==> src/rtl/text_console_writer.sv <==
// text_console_writer: turns an ASCII byte stream into VRAM cell writes.
// Tracks cursor and attribute; blanks lines and the screen on demand.
module text_console_writer #(
  parameter int         COLS_WIDE    = 50,
  parameter int         ROWS_WIDE    = 15,
  parameter int         COLS_TALL    = 30,
  parameter int         ROWS_TALL    = 25,
  parameter logic [7:0] DEFAULT_ATTR = 8'h0F
) (
  input  logic        clk_sys,
  input  logic        reset,
  input  logic [1:0]  direction,
  input  logic        in_valid,
  input  logic [7:0]  in_data,
  output logic        in_ready,
  input  logic        attr_we,
  input  logic [7:0]  attr_in,
  input  logic        clear_req,
  output logic        busy,
  output logic        ram_ce,
  output logic [11:0] ram_addr,
  output logic [15:0] ram_data,
  output logic [7:0]  cursor_col,
  output logic [7:0]  cursor_row
);
  typedef enum logic [1:0] {IDLE, WRITE, CLEAR_LINE, CLEAR_ALL} state_t;

  state_t      state, state_d;
  logic        tall, tall_q, geo, geo_d;
  logic        pending, pending_d, nl, nl_d;
  logic [9:0]  cnt, cnt_d;
  logic [7:0]  attr, fill_attr, fill_attr_d;
  logic [7:0]  col_d, row_d, nl_row;
  logic        ram_ce_d, in_ready_d, busy_d;
  logic [11:0] ram_addr_d;
  logic [15:0] ram_data_d, blank;
  logic [9:0]  cols, rows, total, base, cur_addr, nl_base;
  logic        last_col, last_row, accept;
  logic        is_print, is_cr, is_lf, is_bs, is_ff;

  assign tall     = (direction == 2'd1) || (direction == 2'd3);
  assign cols     = geo ? 10'(COLS_TALL) : 10'(COLS_WIDE);
  assign rows     = geo ? 10'(ROWS_TALL) : 10'(ROWS_WIDE);
  assign total    = (state == CLEAR_ALL) ? cols * rows : cols;
  assign base     = 10'(cursor_row) * cols;
  assign cur_addr = base + 10'(cursor_col);
  assign last_col = 10'(cursor_col) == cols - 10'd1;
  assign last_row = 10'(cursor_row) == rows - 10'd1;
  assign nl_row   = last_row ? 8'd0 : cursor_row + 8'd1;
  assign nl_base  = 10'(nl_row) * cols;
  assign blank    = {attr, 8'h20};

  // tall_q lags direction by one cycle so in_ready never promises a byte
  // in the same cycle a geometry change is acted on
  assign accept   = in_valid && in_ready && (tall_q == geo) && !pending;

  assign is_print = (in_data >= 8'h20) && (in_data <= 8'h7E);
  assign is_cr    = in_data == 8'h0D;
  assign is_lf    = in_data == 8'h0A;
  assign is_bs    = in_data == 8'h08;
  assign is_ff    = in_data == 8'h0C;

  always_comb begin
    state_d     = state;
    geo_d       = geo;
    pending_d   = pending || clear_req;
    nl_d        = nl;
    cnt_d       = cnt;
    fill_attr_d = fill_attr;
    col_d       = cursor_col;
    row_d       = cursor_row;
    ram_ce_d    = 1'b0;
    ram_addr_d  = ram_addr;
    ram_data_d  = ram_data;
    case (state)
      IDLE: begin
        if ((tall_q != geo) || pending) begin
          geo_d       = tall_q;
          col_d       = 8'd0;
          row_d       = 8'd0;
          state_d     = CLEAR_ALL;
          pending_d   = 1'b0;
          ram_ce_d    = 1'b1;
          ram_addr_d  = 12'd0;
          ram_data_d  = blank;
          cnt_d       = 10'd1;
          fill_attr_d = attr;
        end else if (accept) begin
          unique case (1'b1)
            is_print: begin
              state_d    = WRITE;
              ram_ce_d   = 1'b1;
              ram_addr_d = {2'b00, cur_addr};
              ram_data_d = {attr, 1'b0, in_data[6:0]};
              nl_d       = last_col;
              col_d      = last_col ? 8'd0 : cursor_col + 8'd1;
              row_d      = last_col ? nl_row : cursor_row;
            end
            is_cr: col_d = 8'd0;
            is_lf: begin
              col_d       = 8'd0;
              row_d       = nl_row;
              state_d     = CLEAR_LINE;
              ram_ce_d    = 1'b1;
              ram_addr_d  = {2'b00, nl_base};
              ram_data_d  = blank;
              cnt_d       = 10'd1;
              fill_attr_d = attr;
            end
            is_bs: begin
              if (cursor_col != 8'd0) begin
                col_d      = cursor_col - 8'd1;
                state_d    = WRITE;
                nl_d       = 1'b0;
                ram_ce_d   = 1'b1;
                ram_addr_d = {2'b00, cur_addr - 10'd1};
                ram_data_d = blank;
              end
            end
            is_ff: pending_d = 1'b1;
            default: ;
          endcase
        end
      end
      WRITE: begin
        if (nl) begin
          // cursor already sits at column 0 of the freshly opened row
          state_d     = CLEAR_LINE;
          nl_d        = 1'b0;
          ram_ce_d    = 1'b1;
          ram_addr_d  = {2'b00, base};
          ram_data_d  = blank;
          cnt_d       = 10'd1;
          fill_attr_d = attr;
        end else begin
          state_d = IDLE;
        end
      end
      default: begin
        if (cnt == total) begin
          state_d = IDLE;
        end else begin
          ram_ce_d   = 1'b1;
          ram_addr_d = (state == CLEAR_ALL) ? {2'b00, cnt}
                                            : {2'b00, base + cnt};
          ram_data_d = {fill_attr, 8'h20};
          cnt_d      = cnt + 10'd1;
        end
      end
    endcase
    in_ready_d = (state_d == IDLE) && !pending_d && (tall == geo_d);
    busy_d     = (state_d == CLEAR_LINE) || (state_d == CLEAR_ALL);
  end

  always_ff @(posedge clk_sys) begin
    if (reset) begin
      state      <= CLEAR_ALL;
      geo        <= tall;
      tall_q     <= tall;
      pending    <= 1'b0;
      nl         <= 1'b0;
      cnt        <= 10'd0;
      attr       <= DEFAULT_ATTR;
      fill_attr  <= DEFAULT_ATTR;
      cursor_col <= 8'd0;
      cursor_row <= 8'd0;
      ram_ce     <= 1'b0;
      ram_addr   <= 12'd0;
      ram_data   <= 16'd0;
      in_ready   <= 1'b0;
      busy       <= 1'b1;
    end else begin
      state      <= state_d;
      geo        <= geo_d;
      tall_q     <= tall;
      pending    <= pending_d;
      nl         <= nl_d;
      cnt        <= cnt_d;
      fill_attr  <= fill_attr_d;
      cursor_col <= col_d;
      cursor_row <= row_d;
      ram_ce     <= ram_ce_d;
      ram_addr   <= ram_addr_d;
      ram_data   <= ram_data_d;
      in_ready   <= in_ready_d;
      busy       <= busy_d;
      if (attr_we) attr <= attr_in;
    end
  end
endmodule

==> config.mk <==
export PLATFORM = ihp-sg13g2
export DESIGN_NAME = text_console_writer
export DESIGN_NICKNAME = d
export VERILOG_FILES = /design/src/rtl/text_console_writer.sv
export SDC_FILE = /design/constraint.sdc
export NUM_CORES = 1
export LEC_CHECK = 0
export BUFFER_PORTS_ARGS = -buffer_cell sg13g2_buf_4
export CELL_PAD_IN_SITES_DETAIL_PLACEMENT = 0
export CELL_PAD_IN_SITES_GLOBAL_PLACEMENT = 1
export CORE_ASPECT_RATIO = 0.6
export CORE_MARGIN = 20
export CORE_UTILIZATION = 31
export DETAILED_ROUTE_END_ITERATION = 6
export PLACE_DENSITY_LB_ADDON = 0.1
export SKIP_CTS_REPAIR_TIMING = 1
export SYNTH_ARGS = -nofsm -noshare
export SYNTH_HDL_FRONTEND = slang
export SYNTH_SLANG_ARGS = --single-unit
==> constraint.sdc <==
create_clock -name clk_sys -period 5.6 [get_ports clk_sys]
set_clock_uncertainty 0.1 [all_clocks]
set_input_delay 0.56 -clock clk_sys [delete_from_list [all_inputs] [get_ports clk_sys]]
set_output_delay 0.56 -clock clk_sys [all_outputs]
set_load 0.005 [all_outputs]
==> impl_summary.log, run 1 <==
INFO  metric worst-r2r-cell-count = 15
INFO  metric tapcell.inserted = 0
INFO  metric area_growth_syn_to_layout = 13.0%
INFO  metric ant_nets = 0
INFO  metric drt_first_pass_iters = 4
INFO  metric layout.core_utilization = 35.8%
INFO  metric syn_area = 14,200 um2
INFO  metric most-common-layout-cells = nor2_1 (123), nand2_1 (114), o21ai_1 (107)
INFO  metric power_density = 90.6 nW/um2
INFO  metric crit_arrival = 3.59 ns
INFO  metric cp-endpoint = ram_addr[9]
INFO  metric path_class = register to register
INFO  metric max-cap-violations = 0
INFO  metric grt_start_max_net_pins = 17
INFO  metric antenna_violations_before_repair = 0
INFO  metric required = 5.68 ns
INFO  metric hold_crit_path_type = register to register
INFO  metric globalRouteOverflowTotal = 0
INFO  metric r2r_setup_slack = 2.08 ns
INFO  metric insertedDiodeCount = 0
INFO  metric synth_flop_cell = dfrbpq_1
INFO  metric cell_count_after_placement = 1,290
INFO  metric globalRoutemetal3Util = 17.1%
INFO  metric detail_route.vias_per_cell = 6.20
INFO  metric dr.first_iter.drc_count = 304
INFO  metric seq_area_frac_synth = 25.9%
INFO  metric setup.worst_path.start_class = register
INFO  metric cts_tree = done
INFO  metric num-nets-final = 1,332
INFO  metric cts_max_path_buffers = 2
INFO  metric cts_root_buf = buf_8
INFO  metric setup_violations = 0
INFO  metric period_minus_slack = 3.52 ns
INFO  metric io_pins = 70
INFO  metric ir_worst_vdd = 2.47 mV
INFO  metric regToRegEndpoint = ram_addr[9]
INFO  metric post-dp-hpwl = 33,000 um
INFO  metric port-buffer-count = 65
INFO  metric synth_cell_type_count = 42
INFO  metric first_pass_grt_wire_length = 59,800 um
INFO  metric rr_startpoint = cursor_row[1]
INFO  metric timing.critical_path.fanout_max = 8
INFO  metric cts_made_buffers = 17
INFO  metric fin_setup_tns = 0 ns
INFO  metric failing_checks = fanout limit
INFO  metric grt_pass1_vias = 8,548
INFO  metric die_area = 65,100 um2
INFO  metric core_area = 44,900 um2
INFO  metric globalRouteTotalUtil = 8.06%
INFO  metric timing.final.hold_violations = 0
INFO  metric clkSinkCount = 75
INFO  metric grtUsagemetal4 = 0%
INFO  metric drv_slew = 0
INFO  metric num_rows = 43
INFO  metric grt_setup_unrepaired = false
INFO  metric worstMarginPinSlew = 0.586 ns
INFO  metric via_count = 8,128
INFO  metric post-route-worst-setup-slack = 2.08 ns
INFO  metric register_area = 3670 um2
INFO  metric global_route_metal2_usage = 14.8%
INFO  metric status = finished, violations left
INFO  metric timing.critical_path.to_type = register
INFO  metric finalNonFillerCells = 1,312
INFO  metric post-route-period-util = 62.8%
INFO  metric synth-seq-cells = 75
INFO  metric final_common_cell = nor2_1
INFO  metric avgRoutedWirePerCell = 30.4 um
INFO  metric initial_utilization = 31.7%
INFO  metric global_route.peak_usage_layer = Metal3
INFO  metric gpl.final_weighted_congestion = 0.491
INFO  metric route.detailed.drc = 0
INFO  metric post_synth_inst_count = 1,162
INFO  metric worstSkewPairLatency = 0.31 ns
INFO  metric die_height = 206 um
INFO  metric relative_max_transition_margin = 76.6%
INFO  metric synthesis.area_per_instance = 12.2 um2
INFO  metric maximum_level_of_the_cts_h_tree = 4
INFO  metric layout-drive-gt1-share = 7.47%
INFO  metric total_leakage_power = 1850 nW
INFO  metric multi_input_area = 9160 um2
INFO  metric clock.fmax = 284 MHz
INFO  metric routed_wirelength = 39,900 um
INFO  metric timing.critical_path.from = cursor_row[1]
INFO  metric clk_transition_reported_paths = 0.03 ns
INFO  metric fillers = 3,053
INFO  metric fanout_violations = 1
INFO  metric detailedPlace.worstSlack = 2.12 ns
INFO  metric yosysWarnings = 1
INFO  metric die_width = 316 um
==> cells in the mapped netlist, types with 2 or more instances <==
library cell	instances	area, um2
nor2_2	2	21.8
nor2b_1	29	263
nor2b_2	2	25.4
or3_1	9	114
nand3_1	55	499
mux2_1	11	200
nor2_1	123	893
and4_1	4	58.1
buf_16	4	181
or2_1	17	154
nor3_2	2	32.7
nand4_1	17	185
nor3_1	48	435
nand2b_1	49	445
dfrbpq_1	75	3670
inv_1	41	223
xor2_1	10	145
or4_1	6	87.1
nand2_1	114	827
nor4_2	3	65.3
a21oi_2	2	29.0
xnor2_1	68	987
buf_1	86	624
buf_8	8	189
a21o_2	2	29.0
buf_2	9	81.6
a21oi_1	105	953
a221oi_1	24	348
and2_1	28	254
nand3b_1	12	152
nor4_1	16	174
buf_4	4	58.1
a22oi_1	40	434
o21ai_1	107	971
and3_1	8	102
a21o_1	16	203
==> flip-flops by register name, summed over array words and instances, names as in the netlist <==
register and count:
attr 8, busy 1, cnt 10, cursor_col 8, cursor_row 8, fill_attr 8, geo 1, in_ready 1
nl 1, pending 1, ram_addr 10, ram_ce 1, ram_data 15, state 1, tall_q 1
==> critical path, cell delays in order (launching register included) <==
cell and delay, ns:
dfrbpq_1 0.27, buf_1 0.20, buf_1 0.20, and2_1 0.21, a22oi_1 0.26, o21ai_1 0.47, nor2_1 0.15, a221oi_1 0.19
xor2_1 0.21, xnor2_1 0.15, or3_1 0.23, a221oi_1 0.17, xnor2_1 0.18, a21oi_1 0.19, o21ai_1 0.13, a21oi_2 0.07
==> per-stage QoR <==
stage | cell area, um2 | total power [W] | hold slack, ns
floorplan | 14800 | 0.000805 | 0.174
global placement | 15300 | 0.000833 | 0.185
detailed placement | 15300 | 0.000833 | 0.190
CTS | 16100 | 0.00147 | 0.198
global route | 16100 | 0.00150 | 0.206
finish | 16100 | 0.00146 | 0.197
==> cell type report <==
| cell class | instances | area share [%] |
|---|---|---|
| tie | 78 | 3.53 |
| multi-input combinational | 933 | 57.1 |
| sequential | 75 | 22.9 |
| timing repair buffer | 163 | 10.3 |
| clock inverter | 5 | 0.169 |
| clock buffer | 17 | 4.67 |
| inverter | 41 | 1.39 |
==> worst min-delay path by stage <==
stage	from	end	slack, ns	cells after the start
2_1_floorplan	fill_attr[4]	fill_attr[4]	0.17	2
3_3_place_gp	fill_attr[7]	fill_attr[7]	0.18	2
3_5_place_dp	fill_attr[7]	fill_attr[7]	0.19	2
4_1_cts	fill_attr[7]	fill_attr[7]	0.20	2
5_1_grt	direction[0]	tall_q	0.21	1
6_report	fill_attr[7]	fill_attr[7]	0.20	2
==> layer usage <==
layer / wire length (um) / vias up
Metal4: 287 / 6
Metal3: 22900 / 73
Metal5: 44 / -
Metal2: 16700 / 3771
Metal1: - / 4278
==> power breakdown <==
part           switching (W)  total (W)  internal (W)
logic              0.0000578  0.0000954     0.0000374
registers         0.00000638   0.000732      0.000726
clock network       0.000196   0.000627      0.000430
total               0.000260    0.00146       0.00119
==> cell families (layout without fill, tap and decap cells) <==
kind of cell	Yosys count	count (layout)	share of synthesized area [%]
and+or+nand+nor	547	547	34.0
AOI/OAI and AO/OA	296	296	20.9
muxes	12	12	1.67
DFF	75	75	25.9
buffers and inverters	152	226	9.55
other	2	78	0.102
xor gates and xnor gates	78	78	7.97
Power figures use the tool's default switching activity.
==> run 2: changes to the inputs <==
==> constraint.sdc (replaced) <==
create_clock -name clk_sys -period 2.9 [get_ports clk_sys]
set_clock_uncertainty 0.1 [all_clocks]
set_input_delay 0.29 -clock clk_sys [delete_from_list [all_inputs] [get_ports clk_sys]]
set_output_delay 0.29 -clock clk_sys [all_outputs]
set_load 0.005 [all_outputs]
==> impl_summary.log, run 2 (synthesis results as in run 1) <==
INFO  metric timing.critical_path.mode_cell = xnor2_1
INFO  metric worstMarginPinSlew = 0.446 ns (-0.140 ns)
INFO  metric core_area = 44,900 um2 (unchanged)
INFO  metric critPathBufInv = 4 (+2)
INFO  metric power_density = 164 nW/um2 (+80%)
INFO  metric hold_crit_path_type = input pin to register
INFO  metric cts_max_path_buffers = 2 (unchanged)
INFO  metric max-cap-violations = 0 (unchanged)
INFO  metric timing.hold.ws = 0.0470 ns (-0.150 ns)
INFO  metric die_width = 316 um (unchanged)
INFO  metric crit_arrival = 2.80 ns (-0.79 ns)
INFO  metric io_pins = 70 (unchanged)
INFO  metric globalRouteTotalUtil = 8.21% (+0.14 points)
INFO  metric timing.critical_path.fanout_max = 8 (unchanged)
INFO  metric total_leakage_power = 1790 nW (-3.1%)
INFO  metric die_area = 65,100 um2 (unchanged)
INFO  metric setup.worst_path.start_class = register
INFO  metric maximum_level_of_the_cts_h_tree = 4 (unchanged)
INFO  metric critical_path.top_delay_family = compound AO/OA/AOI/OAI gates
INFO  metric post-dp-hpwl = 34,400 um (+4.2%)
INFO  metric failing_checks = fanout limit
INFO  metric crit_path_cell_trace = buf_1, buf_2, nand2_1, a221oi_1, o21ai_1, xnor2_1, xnor2_1, xnor2_1, buf_2, o21ai_1, buf_1, and3_1, nor3_2, mux2_1, a21oi_1, a21o_1
INFO  metric critical_path.slowest_cell = dfrbpq_1
INFO  metric first_pass_grt_wire_length = 61,100 um (+2.3%)
INFO  metric drv_slew = 0 (unchanged)
INFO  metric num-nets-final = 1,445 (+8.5%)
INFO  metric largest_register = ram_data
INFO  metric initial_utilization = 31.7% (unchanged)
INFO  metric post-route-period-util = 93.9% (+31 points)
INFO  metric tapcell.inserted = 0 (unchanged)
INFO  metric num_rows = 43 (unchanged)
INFO  metric crit_path_max_incr_delay = 0.26 ns (-0.21 ns)
INFO  metric worstSkewPairLatency = 0.31 ns (about the same)
INFO  metric avgRoutedWirePerCell = 28.8 um (-5.5%)
INFO  metric gpl.final_weighted_congestion = 0.490 (-0.14%)
INFO  metric period_minus_slack = 2.72 ns (-0.794 ns)
INFO  metric area_growth_syn_to_layout = 20.8%
INFO  metric status = finished, violations left
INFO  metric port-buffer-count = 65 (unchanged)
INFO  metric largest_register_ffs = 15 (unchanged)
INFO  metric setup_violations = 0 (unchanged)
INFO  metric route.detailed.drc = 0 (unchanged)
INFO  metric cts_root_buf = buf_8
INFO  metric dr.first_iter.drc_count = 341 (+12%)
INFO  metric fanout_violations = 1 (unchanged)
INFO  metric cts_made_buffers = 17 (unchanged)
INFO  metric layout-drive-gt1-share = 11.4% (+4.0 points)
INFO  metric globalRouteOverflowTotal = 0 (unchanged)
INFO  metric relative_max_transition_margin = 82.2% (+5.6 points)
INFO  metric grt_pass1_vias = 8,898 (+4.1%)
INFO  metric post-route-worst-setup-slack = 0.178 ns (-1.91 ns)
INFO  metric stdcell_area = 17,200 um2 (+6.9%)
INFO  metric via_count = 8,446 (+3.9%)
INFO  metric largest_registers_ranked_by_flip_flop_count = ram_data (15), cnt (10), ram_addr (10)
INFO  metric final_common_cell = buf_1
INFO  metric placement.cell_area = 16,100 um2 (+5.3%)
INFO  metric detail_route.vias_per_cell = 5.93 (-4.3%)
INFO  metric metal2Wirelength = 17,300 um (+3.3%)
INFO  metric clk_transition_reported_paths = 0.03 ns (about the same)
INFO  metric die_height = 206 um (unchanged)
INFO  metric required = 2.98 ns (-2.70 ns)
INFO  metric metal3RoutedLength = 23,200 um (+1.6%)
INFO  metric ir_worst_vdd = 3.80 mV (+54%)
INFO  metric insertedDiodeCount = 0 (unchanged)
INFO  metric clkSinkCount = 75 (unchanged)
INFO  metric layout.core_utilization = 38.3% (+2.5 points)
INFO  metric register_area = 3690 um2 (+0.30%)
INFO  metric routed_wirelength = 41,000 um (+2.7%)
INFO  metric path_class = register to register
INFO  metric antenna_violations_before_repair = 0 (unchanged)
INFO  metric timing.final.hold_violations = 0 (unchanged)
INFO  metric fillers = 3,034 (-0.62%)
INFO  metric clock.fmax = 367 MHz (+29%)
INFO  metric total_length_of_routed_metal4_wires = 485 um (+69%)
INFO  metric most-common-layout-cells = buf_1 (167), nor2_1 (120), nand2_1 (114)
INFO  metric grt_start_max_net_pins = 17 (unchanged)
INFO  metric timing.critical_path.to_type = register
INFO  metric ant_nets = 0 (unchanged)
INFO  metric multi_input_area = 9260 um2 (+1.0%)
INFO  metric drt_first_pass_iters = 5 (+1)
INFO  metric detailedPlace.worstSlack = 0.0842 ns (-2.04 ns)
INFO  metric cts_tree = done
[run 2: final cells by class]
type / instances / share of cell area [%]
multi-input cells: 933 / 53.9
flip-flops and latches: 75 / 21.5
repair buffers: 276 / 15.5
clock buffers: 17 / 4.37
tie cells: 78 / 3.30
inverters: 41 / 1.31
clock inverters: 5 / 0.159
[run 2: worst reg2reg max path, stage by stage, from the launching register on]
cell and delay, ns:
dfrbpq_1 0.26, buf_1 0.17, buf_2 0.15, nand2_1 0.13
a221oi_1 0.20, o21ai_1 0.15, xnor2_1 0.15, xnor2_1 0.19
xnor2_1 0.13, buf_2 0.16, o21ai_1 0.09, buf_1 0.12
and3_1 0.11, nor3_2 0.10, mux2_1 0.21, a21oi_1 0.10
a21o_1 0.09
[run 2: layer usage]
| metal | track usage [%] | share of wire (%) |
|---|---|---|
| Metal2 | 15.1 | 42 |
| Metal3 | 17.4 | 57 |
| Metal4 | 0.0264 | 1.2 |
| Metal5 | 0 | 0 |
[run 2: power breakdown]
part | internal [W] | total [W] | switching, W
Clock | 0.000831 | 0.00120 | 0.000366
Combinational | 0.0000789 | 0.000193 | 0.000114
Sequential | 0.00140 | 0.00141 | 0.0000122
[run 2: path summary, 6_finish.rpt]
path                startpoint           end  slack (ns)  cells past startpoint
setup reg to reg           geo   ram_addr[8]        0.18                     16
hold reg to reg   fill_attr[7]  fill_attr[7]        0.20                      2
hold / removal           reset   ram_addr[7]        0.05                      2
setup / recovery           geo   ram_addr[8]        0.18                     16
[run 2: through the flow]
step,setup TNS (ns),instances,power [W]
after floorplan,0,1238,0.00155
after global placement,0,1386,0.00161
after detailed placement,0,1386,0.00161
after CTS,0,1408,0.00283
after global routing,-0.00811,1425,0.00290
final,0,1425,0.00281
==> run 3: changes to the inputs <==
==> constraint.sdc (replaced) <==
create_clock -name clk_sys -period 3.3 [get_ports clk_sys]
set_clock_uncertainty 0.1 [all_clocks]
set_input_delay 0.33 -clock clk_sys [delete_from_list [all_inputs] [get_ports clk_sys]]
set_output_delay 0.33 -clock clk_sys [all_outputs]
set_load 0.005 [all_outputs]
==> impl_summary.log, run 3 (synthesis results as in run 1) <==
INFO  metric grt_start_max_net_pins = 17 (unchanged)
INFO  metric area_growth_syn_to_layout = 15.2%
INFO  metric cts_tree = done
INFO  metric critical_path.slowest_cell = dfrbpq_1
INFO  metric die_height = 206 um (unchanged)
INFO  metric ant_nets = 0 (unchanged)
INFO  metric globalRouteTotalUtil = 8.16% (-0.042 points)
INFO  metric largest_register_ffs = 15 (unchanged)
INFO  metric failing_checks = fanout limit
INFO  metric period_minus_slack = 3.09 ns (+0.370 ns)
INFO  metric dr.first_iter.drc_count = 314 (-7.9%)
INFO  metric placement.cell_area = 15,500 um2 (-3.5%)
INFO  metric share_clk_of_total_power = 43.4% (+0.7 points)
INFO  metric clkSinkCount = 75 (unchanged)
INFO  metric setup.worst_path.start_class = register
INFO  metric most-common-layout-cells = buf_1 (127), nor2_1 (123), nand2_1 (114)
INFO  metric via_count = 8,304 (-1.7%)
INFO  metric ir_worst_vdd = 3.08 mV (-19%)
INFO  metric required = 3.38 ns (+0.40 ns)
INFO  metric timing.critical_path.to_type = register
INFO  metric largest_registers_ranked_by_flip_flop_count = ram_data (15), cnt (10), ram_addr (10)
INFO  metric worstSkewPairLatency = 0.30 ns (about the same)
INFO  metric power.internal = 0.00203 W (-12%)
INFO  metric fin_setup_tns = 0 ns (unchanged)
INFO  metric io_pins = 70 (unchanged)
INFO  metric crit_path_max_incr_delay = 0.29 ns (+0.03 ns)
INFO  metric relative_max_transition_margin = 82.5% (+0.27 points)
INFO  metric port-buffer-count = 65 (unchanged)
INFO  metric cts_root_buf = buf_8
INFO  metric die_area = 65,100 um2 (unchanged)
INFO  metric num_rows = 43 (unchanged)
INFO  metric worstMarginPinSlew = 0.439 ns (-0.00674 ns)
INFO  metric insertedDiodeCount = 0 (unchanged)
INFO  metric die_width = 316 um (unchanged)
INFO  metric combinationalPowerShare = 6.5% (-0.4 points)
INFO  metric layout-drive-gt1-share = 7.93% (-3.5 points)
INFO  metric detail_route.vias_per_cell = 6.15 (+3.8%)
INFO  metric timing.critical_path.fanout_max = 8 (unchanged)
INFO  metric max-cap-violations = 0 (unchanged)
INFO  metric share_seq_of_total_power = 50.0% (-0.4 points)
INFO  metric final_common_cell = buf_1
INFO  metric grt_setup_unrepaired = false
INFO  metric largest_register = ram_data
INFO  metric first_pass_grt_wire_length = 60,400 um (-1.3%)
INFO  metric avgRoutedWirePerCell = 29.9 um (+3.9%)
INFO  metric tapcell.inserted = 0 (unchanged)
INFO  metric num-nets-final = 1,370 (-5.2%)
INFO  metric drv_slew = 0 (unchanged)
INFO  metric globalRouteOverflowTotal = 0 (unchanged)
INFO  metric post-dp-hpwl = 33,700 um (-2.0%)
INFO  metric switchingPower = 0.000457 W (-7.2%)
INFO  metric routed_wirelength = 40,400 um (-1.5%)
INFO  metric gpl.final_weighted_congestion = 0.493 (+0.55%)
INFO  metric total_leakage_power = 1830 nW (+2.2%)
INFO  metric fanout_violations = 1 (unchanged)
INFO  metric power_density = 152 nW/um2 (-7.2%)
INFO  metric status = finished, violations left
INFO  metric cts_max_path_buffers = 2 (unchanged)
INFO  metric route.detailed.drc = 0 (unchanged)
INFO  metric timing.critical_path.mode_cell = buf_1
INFO  metric clk_transition_reported_paths = 0.03 ns (about the same)
INFO  metric sw_frac_of_total = 18.4% (+0.84 points)
INFO  metric hold_crit_path_type = input pin to register
INFO  metric crit_path_cell_trace = buf_1, buf_1, xnor2_1, mux2_1, and2_1, nor4_1, buf_1, a22oi_1, or2_1, nor4_1, or3_1, a221oi_1, xnor2_1, a21oi_1, o21ai_1, a21oi_2
INFO  metric post-route-period-util = 93.7% (-0.17 points)
INFO  metric timing.final.hold_violations = 0 (unchanged)
INFO  metric drt_first_pass_iters = 4 (-1)
INFO  metric clock.fmax = 323 MHz (-12%)
INFO  metric antenna_violations_before_repair = 0 (unchanged)
INFO  metric cts_made_buffers = 17 (unchanged)
INFO  metric r2r_setup_slack = 0.21 ns (+0.03 ns)
INFO  metric path_class = register to register
INFO  metric core_area = 44,900 um2 (unchanged)
INFO  metric maximum_level_of_the_cts_h_tree = 4 (unchanged)
INFO  metric initial_utilization = 31.7% (unchanged)
INFO  metric grt_pass1_vias = 8,924 (+0.29%)
INFO  metric crit_arrival = 3.17 ns (+0.37 ns)
INFO  metric setup_violations = 0 (unchanged)
INFO  metric stdcell_area = 16,400 um2 (-4.6%)
run 3: cell types whose count changed in the layout (fill, tap and decap cells not counted), moves of 6 or more:
cell,change
dfrbpq_1,+6
dfrbpq_2,-6
buf_2,-25
buf_1,-40
buf_4,-6
run 3: power groups by stage:
stage / combinational (W) / sequential (W) / clock [W]
after floorplan: 0.000118 / 0.00125 / 0
after global placement: 0.000162 / 0.00125 / 0
after detailed placement: 0.000160 / 0.00125 / 0
after CTS: 0.000161 / 0.00124 / 0.00110
after global routing: 0.000181 / 0.00124 / 0.00114
final: 0.000163 / 0.00124 / 0.00108
run 3: cell type report:
cell class / count / area, um2
Sequential cell: 75 / 3670
Inverter: 41 / 223
Timing Repair Buffer: 201 / 1960
Multi-Input combinational cell: 933 / 9160
Tie cell: 78 / 566
Fill cell: 3054 / 28500
Clock inverter: 5 / 27.2
Clock buffer: 17 / 749
run 3: final timing paths:
kind                                     from           end  cells past startpoint
worst max-delay path            cursor_row[0]   ram_addr[9]                     16
worst min-delay path             direction[0]        tall_q                      1
worst max register to register  cursor_row[0]   ram_addr[9]                     16
worst min register to register   fill_attr[5]  fill_attr[5]                      2
run 3: metal layers:
metal	vias up	track usage [%]	routed length (um)
Metal5	-	0.212	156
Metal4	2	0	426
Metal3	81	17.5	23500
Metal2	3863	14.5	16300
Metal1	4358	-	-
run 3: per-stage QoR:
stage | total power [W] | setup slack, ns | std cells | hold slack, ns | util [%]
4_1_cts | 0.00250 | 0.255 | 1345 | 0.0197 | 36.4
5_1_grt | 0.00257 | 0.0161 | 1350 | 0.0116 | 36.5
6_report | 0.00248 | 0.208 | 1350 | 0.0356 | 36.5
2_1_floorplan | 0.00137 | 0.897 | 1238 | 0.174 | -
3_5_place_dp | 0.00141 | 0.266 | 1323 | 0.190 | 34.6
3_3_place_gp | 0.00142 | 0.260 | 1323 | 0.186 | 34.6
run 3: worst max-delay path, delay by kind of cell (launching register included):
family	cells	cell delay (ns)
buffers and inverters	3	0.62
and+or+nand+nor	5	0.89
xor gates and xnor gates	2	0.33
AOI/OAI and AO/OA	5	0.59
muxes	1	0.16
DFF	1	0.29
